`src/rtl/shift_unit_if.sv`:
```
// Handshake and data bundle between the sequencer (master) and the shift unit (slave).
interface shift_unit_if #(
    parameter int WIDTH   = 8,
    parameter int SHAMT_W = 4
);
    logic               load;
    logic [WIDTH-1:0]   din;
    logic               start;
    logic [2:0]         op;
    logic [SHAMT_W-1:0] amt;
    logic [WIDTH-1:0]   so;
    logic               carry;
    logic               zero;
    logic               busy;
    logic               done;

    modport master (
        output load, din, start, op, amt,
        input  so, carry, zero, busy, done
    );

    modport slave (
        input  load, din, start, op, amt,
        output so, carry, zero, busy, done
    );
endinterface

```
`src/rtl/shift_unit.sv`:
```
// Multi-mode one-bit-per-clock shifter with carry flag and start/busy/done handshake.
// WIDTH and SHAMT_W must match the parameters of the connected shift_unit_if.
module shift_unit #(
    parameter int WIDTH   = 8,
    parameter int SHAMT_W = 4
) (
    input  logic         clk,
    input  logic         rst,
    shift_unit_if.slave  bus
);
    localparam logic [2:0] OP_SHL = 3'b000;
    localparam logic [2:0] OP_SHR = 3'b001;
    localparam logic [2:0] OP_SAR = 3'b010;
    localparam logic [2:0] OP_ROL = 3'b011;
    localparam logic [2:0] OP_ROR = 3'b100;
    localparam logic [2:0] OP_RCL = 3'b101;
    localparam logic [2:0] OP_RCR = 3'b110;
    localparam logic [2:0] OP_NOP = 3'b111;

    typedef enum logic [1:0] {
        IDLE  = 2'd0,
        SHIFT = 2'd1,
        DONE  = 2'd2
    } state_t;

    state_t             state_r;
    logic [SHAMT_W-1:0] cnt_r;
    logic [2:0]         op_r;
    logic [WIDTH-1:0]   q_r;
    logic               c_r;
    logic               busy_r;
    logic               done_r;

    // One single-bit step; result is packed as {carry, data}.
    function automatic logic [WIDTH:0] step_f(input logic [2:0] op,
                                              input logic [WIDTH-1:0] q,
                                              input logic c);
        logic [WIDTH:0] r;
        case (op)
            OP_SHL:  r = {q, 1'b0};
            OP_SHR:  r = {q[0], 1'b0, q[WIDTH-1:1]};
            OP_SAR:  r = {q[0], q[WIDTH-1], q[WIDTH-1:1]};
            OP_ROL:  r = {q[WIDTH-1], q[WIDTH-2:0], q[WIDTH-1]};
            OP_ROR:  r = {q[0], q[0], q[WIDTH-1:1]};
            OP_RCL:  r = {q, c};
            OP_RCR:  r = {q[0], c, q[WIDTH-1:1]};
            default: r = {c, q};
        endcase
        return r;
    endfunction

    // Control FSM, data/carry registers and registered handshake outputs
    always_ff @(posedge clk or posedge rst) begin
        if (rst) begin
            state_r <= IDLE;
            cnt_r   <= {SHAMT_W{1'b0}};
            op_r    <= OP_NOP;
            q_r     <= {WIDTH{1'b0}};
            c_r     <= 1'b0;
            busy_r  <= 1'b0;
            done_r  <= 1'b0;
        end else begin
            case (state_r)
                IDLE: begin
                    done_r <= 1'b0;
                    busy_r <= 1'b0;
                    // A load in the same cycle as start takes priority and drops the start.
                    if (bus.load) begin
                        q_r     <= bus.din;
                        state_r <= IDLE;
                    end else if (bus.start) begin
                        op_r  <= bus.op;
                        cnt_r <= bus.amt;
                        if ((bus.amt == {SHAMT_W{1'b0}}) || (bus.op == OP_NOP)) begin
                            state_r <= DONE;
                            done_r  <= 1'b1;
                        end else begin
                            state_r <= SHIFT;
                            busy_r  <= 1'b1;
                        end
                    end else begin
                        state_r <= IDLE;
                    end
                end
                SHIFT: begin
                    {c_r, q_r} <= step_f(op_r, q_r, c_r);
                    cnt_r      <= cnt_r - SHAMT_W'(1);
                    if (cnt_r == SHAMT_W'(1)) begin
                        state_r <= DONE;
                        busy_r  <= 1'b0;
                        done_r  <= 1'b1;
                    end else begin
                        state_r <= SHIFT;
                    end
                end
                DONE: begin
                    done_r  <= 1'b0;
                    busy_r  <= 1'b0;
                    state_r <= IDLE;
                end
                default: begin
                    state_r <= IDLE;
                    busy_r  <= 1'b0;
                    done_r  <= 1'b0;
                end
            endcase
        end
    end

    assign bus.so    = q_r;
    assign bus.carry = c_r;
    assign bus.zero  = (q_r == {WIDTH{1'b0}});
    assign bus.busy  = busy_r;
    assign bus.done  = done_r;
endmodule

```
`src/flat_wrapper.sv`:
```
// flat-port wrapper written by rule: the top's interface ports become plain ports
module shift_unit_flat 
#(
    parameter int WIDTH   = 8,
    parameter int SHAMT_W = 4
)
  (clk, rst, bus_load, bus_din, bus_start, bus_op, bus_amt, bus_so, bus_carry, bus_zero, bus_busy, bus_done);
  shift_unit_if #(.WIDTH(WIDTH), .SHAMT_W(SHAMT_W)) bus_i ();
  input  logic clk;
  input  logic rst;
  input wire logic [$bits(bus_i.load)-1:0] bus_load;
  input wire logic [$bits(bus_i.din)-1:0] bus_din;
  input wire logic [$bits(bus_i.start)-1:0] bus_start;
  input wire logic [$bits(bus_i.op)-1:0] bus_op;
  input wire logic [$bits(bus_i.amt)-1:0] bus_amt;
  output wire logic [$bits(bus_i.so)-1:0] bus_so;
  output wire logic [$bits(bus_i.carry)-1:0] bus_carry;
  output wire logic [$bits(bus_i.zero)-1:0] bus_zero;
  output wire logic [$bits(bus_i.busy)-1:0] bus_busy;
  output wire logic [$bits(bus_i.done)-1:0] bus_done;
  assign bus_i.load = bus_load;
  assign bus_i.din = bus_din;
  assign bus_i.start = bus_start;
  assign bus_i.op = bus_op;
  assign bus_i.amt = bus_amt;
  assign bus_so = bus_i.so;
  assign bus_carry = bus_i.carry;
  assign bus_zero = bus_i.zero;
  assign bus_busy = bus_i.busy;
  assign bus_done = bus_i.done;
  shift_unit #(.WIDTH(WIDTH), .SHAMT_W(SHAMT_W)) u_core (.clk(clk), .rst(rst), .bus(bus_i));
endmodule
```
`config.mk`:
```
export PLATFORM = asap7
export DESIGN_NAME = shift_unit_flat
export DESIGN_NICKNAME = d
export VERILOG_FILES = /design/src/rtl/shift_unit_if.sv /design/src/rtl/shift_unit.sv /design/src/flat_wrapper.sv
export SDC_FILE = /design/constraint.sdc
export NUM_CORES = 1
export LEC_CHECK = 0
export BUFFER_PORTS_ARGS = -buffer_cell BUFx2_ASAP7_75t_R
export CORE_AREA = 1 1 7.9 8.1
export CORNER = BC
export CTS_CLUSTER_SIZE = 10
export DETAILED_ROUTE_END_ITERATION = 8
export DIE_AREA = 0 0 8.9 9.1
export PLACE_DENSITY = 0.73
export SYNTH_ARGS = -nofsm -noshare
export SYNTH_HDL_FRONTEND = slang
export SYNTH_SLANG_ARGS = --single-unit
export TNS_END_PERCENT = 50
```
`constraint.sdc`:
```
# times in ps, capacitances in fF
create_clock -name clk -period 180 [get_ports clk]
set_input_delay 18 -clock clk [delete_from_list [all_inputs] [get_ports clk]]
set_output_delay 18 -clock clk [all_outputs]
set_load 0.5 [all_outputs]
```
After elaboration in Yosys (flattened, before gate mapping)
Index checks and enable logic that the tools add are counted.

Add/sub/neg operators: 1. Equality and inequality tests: 16. Multiplexer cells: 21. Bitwise gates (word level): 1. Reductions and logical operators: 12.

Operators by type and width (count): case mux 9 bit (7 select lines) (1); case mux 8 bit (2 select lines) (1); == test 3 bit, second input constant (4); AND reduction 3 bit (3); logical NOT 8 bit (1); 2-to-1 mux 1 bit (8); 2-to-1 mux 2 bit (4); 2-to-1 mux 4 bit (2); 2-to-1 mux 8 bit (1); inequality test 2 bit, second input constant (4); inequality test 8 bit, second input constant (1); case mux 4 bit (2 select lines) (1); inequality test 7 bit, second input constant (1); nonzero test 7 bit (1); == test 3 x 2 -> 1 bit, second input constant (2); == test 4 x 1 -> 1 bit, second input constant (1); logical NOT 4 bit (1); case mux 1 bit (2 select lines) (2); case mux 2 bit (2 select lines) (1); AND reduction 4 bit (1); subtractor 4 x 1 -> 4 bit, second input constant (1); == test 3 x 1 -> 1 bit, second input constant (1); logical NOT 3 bit (1); == test 2 x 1 -> 1 bit, second input constant (1); 6 further kinds (6).

Flip-flop bits (word level): 20. Input bits: 19. Output and inout port bits: 12. Logic and storage cells: 59.

Longest topological paths before layout
Gate-level depths: netlist of run 1.

Depth in word-level cells: 6. Mapped depth: 6. Depth with buffers taken out: 4.

Least setup slack after synthesis of run 1
No wires, ideal clock.

Path kind: flip-flop to flip-flop. Start point: register u_core.state_r[0]. End point: register u_core.done_r, in the netlist u_core.bus.done. Library setup time: 14.7 ps. Arrival time: 150.0 ps. Required time: 165.3 ps. Setup slack: 15.4 ps. Stages on the path, launching flop included: 6. Buffers on the path: 1. Period minus slack after synthesis: 164.6 ps. Path through: DFFASRHQNx1 INVx4 BUFx6f OR4x2 OAI21x1 OA21x2.

Word-level cells in the longest chain between the ends: 2.

RTL lines: start, declared (RTL line shift_unit.sv:26) `state_t state_r;`; start signal, assigned (RTL line shift_unit.sv:55) `state_r <= IDLE;`; start signal, assigned (RTL line shift_unit.sv:70) `state_r <= IDLE;`; start signal, assigned (RTL line shift_unit.sv:75) `state_r <= DONE;`; == test 2 x 1 -> 1 bit or logical NOT 2 bit (tied branches) (RTL line shift_unit.sv:63) `case (state_r)`; case mux 1 bit (2 select lines) or inequality test 2 x 1 -> 1 bit (tied branches); end signal, assigned (RTL line shift_unit.sv:61) `done_r <= 1'b0;`; end signal, assigned (RTL line shift_unit.sv:65) `done_r <= 1'b0;`; end signal, assigned (RTL line shift_unit.sv:76) `done_r <= 1'b1;`; end, declared (RTL line shift_unit.sv:32) `logic done_r;`.

Several ways; a longest one is shown, not always the timed one. A chain may end at the register's enable or synchronous reset.

Worst setup path in the final report of run 1
Start point: register u_core.q_r[2], in the netlist u_core.bus.so[2]. End point: output bus_zero.

Word-level cells in the longest chain between the ends: 1.

RTL lines: start, declared (RTL line shift_unit.sv:29) `logic [WIDTH-1:0] q_r;`; start signal, assigned (RTL line shift_unit.sv:58) `q_r <= {WIDTH{1'b0}};`; start signal, assigned (RTL line shift_unit.sv:69) `q_r <= bus.din;`; start signal, assigned (RTL line shift_unit.sv:86) `{c_r, q_r} <= step_f(op_r, q_r, c_r);`; logical NOT 8 bit (RTL line shift_unit.sv:112) `assign bus.zero = (q_r == {WIDTH{1'b0}});`; end, declared (RTL line flat_wrapper.sv:18) `output wire logic [$bits(bus_i.zero)-1:0] bus_zero;`.

Every way passes these cells.

==> results of run 1 <==
cell type report:
class / instances / area [µm²] / area share
clock buffers: 4 / 0.394 / 0.0152
inverters: 25 / 1.14 / 0.0440
multi-input cells: 94 / 10.5 / 0.406
flip-flops and latches: 20 / 7.58 / 0.294
well taps: 52 / 1.52 / 0.0587
tie cells: 20 / 0.875 / 0.0339
repair buffers: 50 / 3.83 / 0.149
state kept, by name, indices dropped and copies added (netlist names):
name	count
u_core.bus.done	1
u_core.bus.carry	1
u_core.bus.busy	1
u_core.bus.so	8
u_core.cnt_r	4
u_core.state_r	2
u_core.op_r	3
timing repair:
item,4_1_cts,5_1_grt
hold endpoints to repair,10,0
endpoints found under the setup margin,1,1
hold buffers,7,0
setup buffers,1,1
synthesized netlist by cell type (4+ instances only):
| cell type | count |
|---|---|
| OA21x2 | 8 |
| XNOR2x2 | 4 |
| BUFx6f | 5 |
| AO21x1 | 4 |
| INVx1 | 24 |
| AND3x1 | 13 |
| AOI22x1 | 4 |
| DFFASRHQNx1 | 20 |
| OA211x2 | 4 |
| AO221x1 | 4 |
| OR3x1 | 5 |
| NAND2x1 | 16 |
| AO32x1 | 4 |
final timing paths:
kind / to / slack [ps] / depth (start not counted)
min in group asynchronous: u_core.bus.so[1] / 11 / 3
worst max-delay path: bus_zero / 4 / 3
max in group asynchronous: u_core.state_r[1] / 114 / 4
worst min-delay path: u_core.op_r[2] / 5 / 4
worst max register to register: u_core.bus.so[2] / 5 / 4
worst min register to register: u_core.bus.so[3] / 42 / 1
cells by family (layout without fill, tap and decap cells):
kind of cell / Yosys count / after routing / synth area share
flops: 20 / 20 / 0.375
fa+ha+maj: 1 / 1 / 0.00648
simple gates: 50 / 50 / 0.226
buf+inv: 33 / 79 / 0.105
xor+xnor: 4 / 4 / 0.0317
other cells: 1 / 20 / 0.00216
compound gates: 39 / 39 / 0.254
cells in the final DEF, fill, tap and decap left out, types with 4 or more instances in the layout:
master / netlist / layout
INVx1: 24 / 24
DFFASRHQNx1: 20 / 20
AO221x1: 4 / 4
AO32x1: 4 / 4
TIEHIx1: 1 / 20
OA21x2: 8 / 8
AO21x1: 4 / 4
NAND2x1: 16 / 16
BUFx2: 0 / 40
OA211x2: 4 / 4
AND3x1: 13 / 13
BUFx3: 3 / 13
XNOR2x2: 4 / 4
AOI22x1: 4 / 4
OR3x1: 5 / 5
critical path: cells and delay by family (launching register included):
kind	cells	cell delay (ps)
buffers and inverters	1	14
DFF	1	55
and+or+nand+nor	2	55
power breakdown:
group | switching (mW) | leakage (nW) | total [mW] | internal (mW)
clock | 0.0509 | 0.283 | 0.0986 | 0.0476
combinational | 0.345 | 10.0 | 0.721 | 0.376
sequential | 0.0960 | 2.36 | 0.380 | 0.284
routing by layer:
metal  vias up  routed length (µm)  track usage
M2         889                 152        0.151
M5           0                   8       0.0144
M4           9                  53       0.0211
M6           0                   0            0
M1         632                   -            -
M7           -                   0            0
M3         107                 202        0.134
metrics by stage:
stage                     hold WS, ps  instances
after global routing             4.05        265
after floorplan                  22.9        167
after detailed placement         36.2        252
after CTS                        4.04        264
final                            5.09        265
after global placement           35.9        252
==> results.cfg, run 1 <==
[run_status]
status = finished, final reports clean

[floorplan]
ios = 31
dieHeight_um = 9.10
design.core.area_um2 = 48.1
fp.dieW_um = 8.90
die-area_um2 = 81.0
num_rows = 26
start_util = 0.420

[critical_path]
worstPathMaxFanout = 4
critical-path-max-stage-delay_ps = 55
cp-start-kind = flip-flop
required_ps = 162
path_class = flip-flop to primary output
rr_startpoint = u_core.state_r[0]
worstPathCellList = AND4x1, AND5x1, BUFx2
cp-startpoint = u_core.bus.so[2]
arrival_ps = 158
slowest_stage = DFFASRHQNx1
crit_path_end_kind = primary output

[detailed_routing]
drc = 0
drtIter0Drc = 25
dr.pass1.iters = 2
wire_per_inst_um = 1.57
vias = 1637
ant_nets = 0
routed_via_density = 6.18
wl_um = 416

[global_routing]
grt_usage = 0.0662
grt_overflow_total = 0
grt_first_pass_wirelength_um = 673
grt_pass1_vias = 1459
grt_start_max_net_pins = 15

[synth]
synth_flop_cell = DFFASRHQNx1
yosysTopAreaCell = DFFASRHQNx1
yosys_register_bits = 20
avgSynthCellArea_um2 = 0.137
synthDistinctLibCells = 32
synth_warnings = 1
async_reset_ff_frac = 1.00
synth_seq_area_share = 0.375
syn_inst = 148
syn_area_um2 = 20.2
synth.area.top_cells = DFFASRHQNx1 37%, NAND2x1 6.9%, AND3x1 5.6%, INVx1 5.2%, OA21x2 4.0%
synth_top_area_frac = 0.375

[layout]
final_core_util = 0.536
layout-drive-gt1-share = 0.385
diodes = 0
fill_cells = 263
area_growth_pct = 27.6
finalInstanceArea_um2 = 25.8
final_nets = 233

[clock_tree]
clk_latency_ps = 34
tritoncts = done
cts.clk_slew.worst_paths_ps = 25
clock_path_buffers = 2
cts_max_level = 1
numCtsBuffers = 3
cts_sinks = 20
cts_root_buf = BUFx2
cts_resized = 0

[power_and_ir_drop]
p_total_mw = 1.20
peakVddDrop_mv = 7.72
p_leak_nw = 12.6
power.density_cell_area_nw_per_um2 = 46400

[sta]
fmax_mhz = 5680
setup_viol = 0
final_hold_viol_count = 0
rsz0062_at_grt = no
max_slew_margin = 0.713
report.final.slew_viol_count = 0
setup_tns_ps = 0
worst_slew_pin_slew_ps = 91.7
fin_ws_ps = 3.93
skew_ps = 2.51
finalCriticalPeriod_ps = 176
period_share = 0.978

[placement]
gp_congestion = 0.506
place.port_buffers = 30
placed_area_um2 = 24.7
dp_hpwl_um = 331
dpl_worst_slack_ps = 9.51

[flow_run]
cap_violations = 0

[worst_hold_path]
min-delay-start = bus_op[2]
hold_path_class = input port to flip-flop
(Power assumes the default switching activity.)
==> inputs of run 2 (changes only) <==
Settings changed: CORE_AREA 1 1 7.9 8.1 to 1 1 10.1 10.3, DIE_AREA 0 0 8.9 9.1 to 0 0 11.1 11.3, PLACE_DENSITY 0.73 to 0.51, RECOVER_POWER set to 100.
==> results.cfg, run 2 (synthesized netlist as in run 1, its figures left out) <==
[worst_hold_path]
hold_path_class = input port to flip-flop
min-delay-start = bus_op[2]

[sta]
period_share = 0.968
finalCriticalPeriod_ps = 174
final_hold_viol_count = 0
worst_hold_slack_ps = 4.33
setup_tns_ps = 0
setup_viol = 0
report.final.slew_viol_count = 0
worst_slew_pin_slew_ps = 87.9
max_slew_margin = 0.725
rsz0062_at_grt = no
fmax_mhz = 5740
skew_ps = 2.50
fin_ws_ps = 5.81

[floorplan]
fp.dieW_um = 11.1
die-area_um2 = 125
design.core.area_um2 = 83.3
start_util = 0.243
num_rows = 34
ios = 31
dieHeight_um = 11.3

[critical_path]
arrival_ps = 208
worstPathCellList = NOR2x1, AO221x2, AO221x1, OA21x2
required_ps = 213
critical-path-max-stage-delay_ps = 63
slowest_stage = DFFASRHQNx1
cp-start-kind = flip-flop
cp-startpoint = u_core.state_r[0]
rr_startpoint = u_core.state_r[0]
worstPathMaxFanout = 14
crit_family = compound AO/OA/AOI/OAI gates
cp_num_buf_inv = 0
path_class = flip-flop to flip-flop
crit_path_end_kind = flip-flop

[detailed_routing]
dr.pass1.iters = 3
routed_via_density = 5.70
route.m3.wl_um = 218
wl_m4_um = 40
vias = 1614
wire_per_inst_um = 1.60
wl_m2_um = 186
wl_um = 454
ant_nets = 0
drc = 0
drtIter0Drc = 40

[placement]
place.port_buffers = 30
dp_hpwl_um = 367
dpl_worst_slack_ps = 5.64
gp_congestion = 0.553

[layout]
area_growth_pct = 30.0
largest_reg_flops = 8
diodes = 0
final_core_util = 0.316
final_cell_mix = 47 x BUFx2, 24 x INVx1, 20 x DFFASRHQNx1, 20 x TIEHIx1, 15 x NAND2x1
layout-drive-gt1-share = 0.391
final_nets = 236
final_common_cell = BUFx2

[clock_tree]
cts_max_level = 1
cts_root_buf = BUFx2
clock_path_buffers = 2
cts.clk_slew.worst_paths_ps = 24
numCtsBuffers = 3
clk_latency_ps = 34
tritoncts = done
cts_sinks = 20

[global_routing]
grt_pass1_vias = 1496
grt_usage = 0.0450
grt_overflow_total = 0
grt_start_max_net_pins = 15
grt_first_pass_wirelength_um = 722

[power_and_ir_drop]
p_leak_nw = 12.6
peakVddDrop_mv = 6.53
power.density_cell_area_nw_per_um2 = 45100

[run_status]
status = finished, final reports clean

[flow_run]
cap_violations = 0
## run 2: cell types whose count changed in the layout (fill, tap and decap cells not counted), sizes merged
cell | before | now
BUF | 54 | 56
## run 2: final cells by class
| type | count | area [µm²] |
|---|---|---|
| inverter | 25 | 1.14 |
| tap | 68 | 1.98 |
| timing repair buffer | 53 | 3.99 |
| tie | 20 | 0.875 |
| fill | 439 | 57.0 |
| sequential | 20 | 7.58 |
| clock buffer | 3 | 0.219 |
| multi-input combinational | 94 | 10.5 |
## run 2: worst paths after layout
| kind | end | slack, ps | cells after the start |
|---|---|---|---|
| max | u_core.bus.so[2] | 6 | 4 |
| min | u_core.op_r[2] | 4 | 4 |
| max reg2reg | u_core.bus.so[2] | 6 | 4 |
| min reg2reg | u_core.bus.so[5] | 40 | 1 |
| max in group asynchronous | u_core.bus.so[7] | 116 | 4 |
| min in group asynchronous | u_core.cnt_r[0] | 10 | 3 |
## run 2: power breakdown
| part | internal [mW] | switching, mW |
|---|---|---|
| registers | 0.284 | 0.0888 |
| clock network | 0.0229 | 0.0504 |
| logic | 0.383 | 0.358 |
| total | 0.690 | 0.497 |
## run 2: per-layer routing
metal	up-vias	track usage	share of wire
M4	14	0.0168	0.088
M1	637	-	-
M2	875	0.105	0.41
M3	88	0.0893	0.48
M5	0	0.00717	0.018
M7	-	0	0
M6	0	0	0
## run 2: stage by stage
stage          instance area, µm²  total power, mW  instances
6_report                     26.3             1.19        283
5_1_grt                      26.3             1.24        283
4_1_cts                      26.2             1.19        281
3_5_place_dp                 25.5             1.11        271
3_3_place_gp                 25.5             1.11        271
2_1_floorplan                21.1            0.988        167
## run 2: what timing repair did
| action | 4_1_cts | 5_1_grt |
|---|---|---|
| gates resized for setup | 0 | 1 |
| hold buffers | 6 | 1 |
| setup buffers | 1 | 1 |
| setup endpoints to repair | 1 | 3 |
| hold endpoints to repair | 8 | 1 |
## run 2: worst min-delay path: cells and delay by family
kind                   cells  cell delay (ps)
AOI/OAI and AO/OA          1               11
buffers and inverters      2               17
and+or+nand+nor            1                6
==> inputs of run 3 (changes only) <==
Settings changed: ABC_AREA set to 1, CORE_AREA 1 1 10.1 10.3 to 1 1 10.9 11.1, DIE_AREA 0 0 11.1 11.3 to 0 0 11.9 12.1, PLACE_DENSITY 0.51 to 0.5.
==> results.cfg, run 3 <==
[run_status]
status = finished, violations left
violations = negative hold slack

[placement]
dpl_worst_slack_ps = 5.81
gp_congestion = 0.545
dp_hpwl_um = 421
place.port_buffers = 30

[flow_run]
cap_violations = 0

[synth]
synth_warnings = 1
synth_seq_area_share = 0.316
synthDistinctLibCells = 24
synth-simple-area-share = 0.302
yosys_register_bits = 20
syn_inst = 194
syn_area_um2 = 24.0
synth_xor_area_frac = 0.00730
synth_comb_area_leader = simple AND/OR/NAND/NOR gates
synth.area.top_cells = DFFASRHQNx1 32%, AOI21x1 19%, NOR2x1 9.9%, NAND2x1 6.2%, OAI21x1 5.8%
yosysMostFrequentCell = AOI21x1
synth_flop_cell = DFFASRHQNx1
yosysTopAreaCell = DFFASRHQNx1
synth_top_area_frac = 0.316
avgSynthCellArea_um2 = 0.124
synthAdderAreaFrac = 0
synthTopCellsByCount = 39 x AOI21x1, 27 x NOR2x1, 26 x INVx1, 20 x DFFASRHQNx1, 17 x NAND2x1
async_reset_ff_frac = 1.00
synth_compound_area_frac = 0.286

[layout]
ff_latch_area_um2 = 7.58
multi_input_area_um2 = 14.3
final_nets = 276
final_common_cell = AOI21x1
final_cell_mix = 39 x AOI21x1, 37 x BUFx2, 27 x INVx1, 27 x NOR2x1
layout-drive-gt1-share = 0.266
fill_cells = 479
largest_reg_flops = 8
area_growth_pct = 25.9
diodes = 0

[clock_tree]
cts_max_level = 1
cts.clk_slew.worst_paths_ps = 28
tritoncts = done
cts_root_buf = BUFx2
cts_sinks = 20
clk_latency_ps = 35
clock_path_buffers = 2
numCtsBuffers = 3
cts_resized = 0

[detailed_routing]
wl_um = 501
drtIter0Drc = 14
drc = 0
vias = 1761
routed_via_density = 5.34
dr.pass1.iters = 3
ant_nets = 0
wire_per_inst_um = 1.52

[sta]
fin_ws_ps = 7.02
fmax_mhz = 5780
max_slew_margin = 0.711
report.final.slew_viol_count = 0
setup_tns_ps = 0
worst_hold_slack_ps = -1.12
final_hold_viol_count = 9
worst_slew_pin_slew_ps = 92.5
rsz0062_at_grt = yes
period_share = 0.961
setup_viol = 0
skew_ps = 3.23
finalCriticalPeriod_ps = 173

[critical_path]
worstPathMaxFanout = 7
crit_path_end_kind = flip-flop
rr_worst_depth = 5
r2r-end = u_core.bus.so[7]
arrival_ps = 196
slowest_stage = DFFASRHQNx1
critical-path-max-stage-delay_ps = 69
cp_common_cell = AOI21x1
required_ps = 203
path_class = flip-flop to flip-flop
rr_startpoint = u_core.op_r[2]
worstPathCellList = INVx1, OAI21x1, AOI21x1, AOI21x1, AOI21x1
r2r_setup_slack_ps = 7
cp-start-kind = flip-flop

[floorplan]
fp.dieW_um = 11.9
dieHeight_um = 12.1
ios = 31
die-area_um2 = 144
design.core.area_um2 = 98.2
start_util = 0.244
num_rows = 37

[power_and_ir_drop]
p_leak_nw = 14.3
peakVddDrop_mv = 6.51
power.density_cell_area_nw_per_um2 = 49300
p_total_mw = 1.49

[global_routing]
grt_usage = 0.0450
grt_first_pass_wirelength_um = 837
grt_start_max_net_pins = 14
grt_pass1_vias = 1738
grt_overflow_total = 0

[worst_hold_path]
hold_path_class = input port to async pin
## run 3: changes by cell type in the layout (fill, tap and decap cells not counted), sizes merged, moves of 6 or more
cell,before,now
NOR2,3,28
BUF,56,50
AND2,3,12
AOI21,1,39
OA21,8,2
OAI21,2,12
## run 3: report_power, final
group	switching [mW]	internal (mW)	leakage [nW]	total [mW]
registers	0.0947	0.286	2.33	0.381
logic	0.614	0.390	11.7	1.00
clock network	0.0547	0.0477	0.283	0.102
## run 3: timing repair
item                                    CTS  global route
endpoints found under the hold margin     1             0
setup buffers                             0             1
hold buffers                              1             0
endpoints found under the setup margin    0             7
## run 3: kinds of logic after synthesis
logic type,after synthesis
buffers and inverters,35
AO/OA/AOI/OAI,61
other,1
AND/OR/NAND/NOR,76
flip-flops,20
XOR/XNOR,1
## run 3: metal layers
| metal | GRT usage | routed length (µm) | up-vias |
|---|---|---|---|
| M2 | 0.109 | 220 | 964 |
| M4 | 0.0185 | 35 | 10 |
| M7 | 0 | 0 | - |
| M5 | 0.00739 | 8 | 0 |
| M1 | - | - | 727 |
| M6 | 0 | 0 | 0 |
| M3 | 0.0855 | 235 | 60 |
## run 3: area by class of cell
class	instances	area share
inverter	28	0.0420
clock buffer	4	0.0130
timing repair buffer	46	0.121
sequential	20	0.251
tap	74	0.0715
tie	20	0.0290
multi-input combinational	138	0.472
## run 3: worst max-delay path by stage
stage / startpoint / to / slack, ps
6_report: u_core.op_r[2] / u_core.bus.so[7] / 7
5_1_grt: u_core.op_r[2] / u_core.bus.so[7] / -0.7
4_1_cts: u_core.op_r[0] / u_core.bus.so[5] / 3
3_5_place_dp: u_core.op_r[0] / u_core.bus.so[5] / 6
3_3_place_gp: u_core.op_r[0] / u_core.bus.so[3] / 8
2_1_floorplan: u_core.state_r[1] / u_core.cnt_r[3] / 17
## run 3: critical path: cells and delay by family (launching register included)
family,cells,cell delay [ps]
AOI/OAI and AO/OA,4,67
DFF,1,69
buffers and inverters,1,24
## run 3: per-stage QoR
step | std cells | utilization | cell area [µm²]
floorplan | 213 | - | 24.8
global placement | 324 | 0.302 | 29.6
detailed placement | 324 | 0.302 | 29.6
CTS | 329 | 0.307 | 30.1
global route | 330 | 0.307 | 30.2
finish | 330 | 0.307 | 30.2
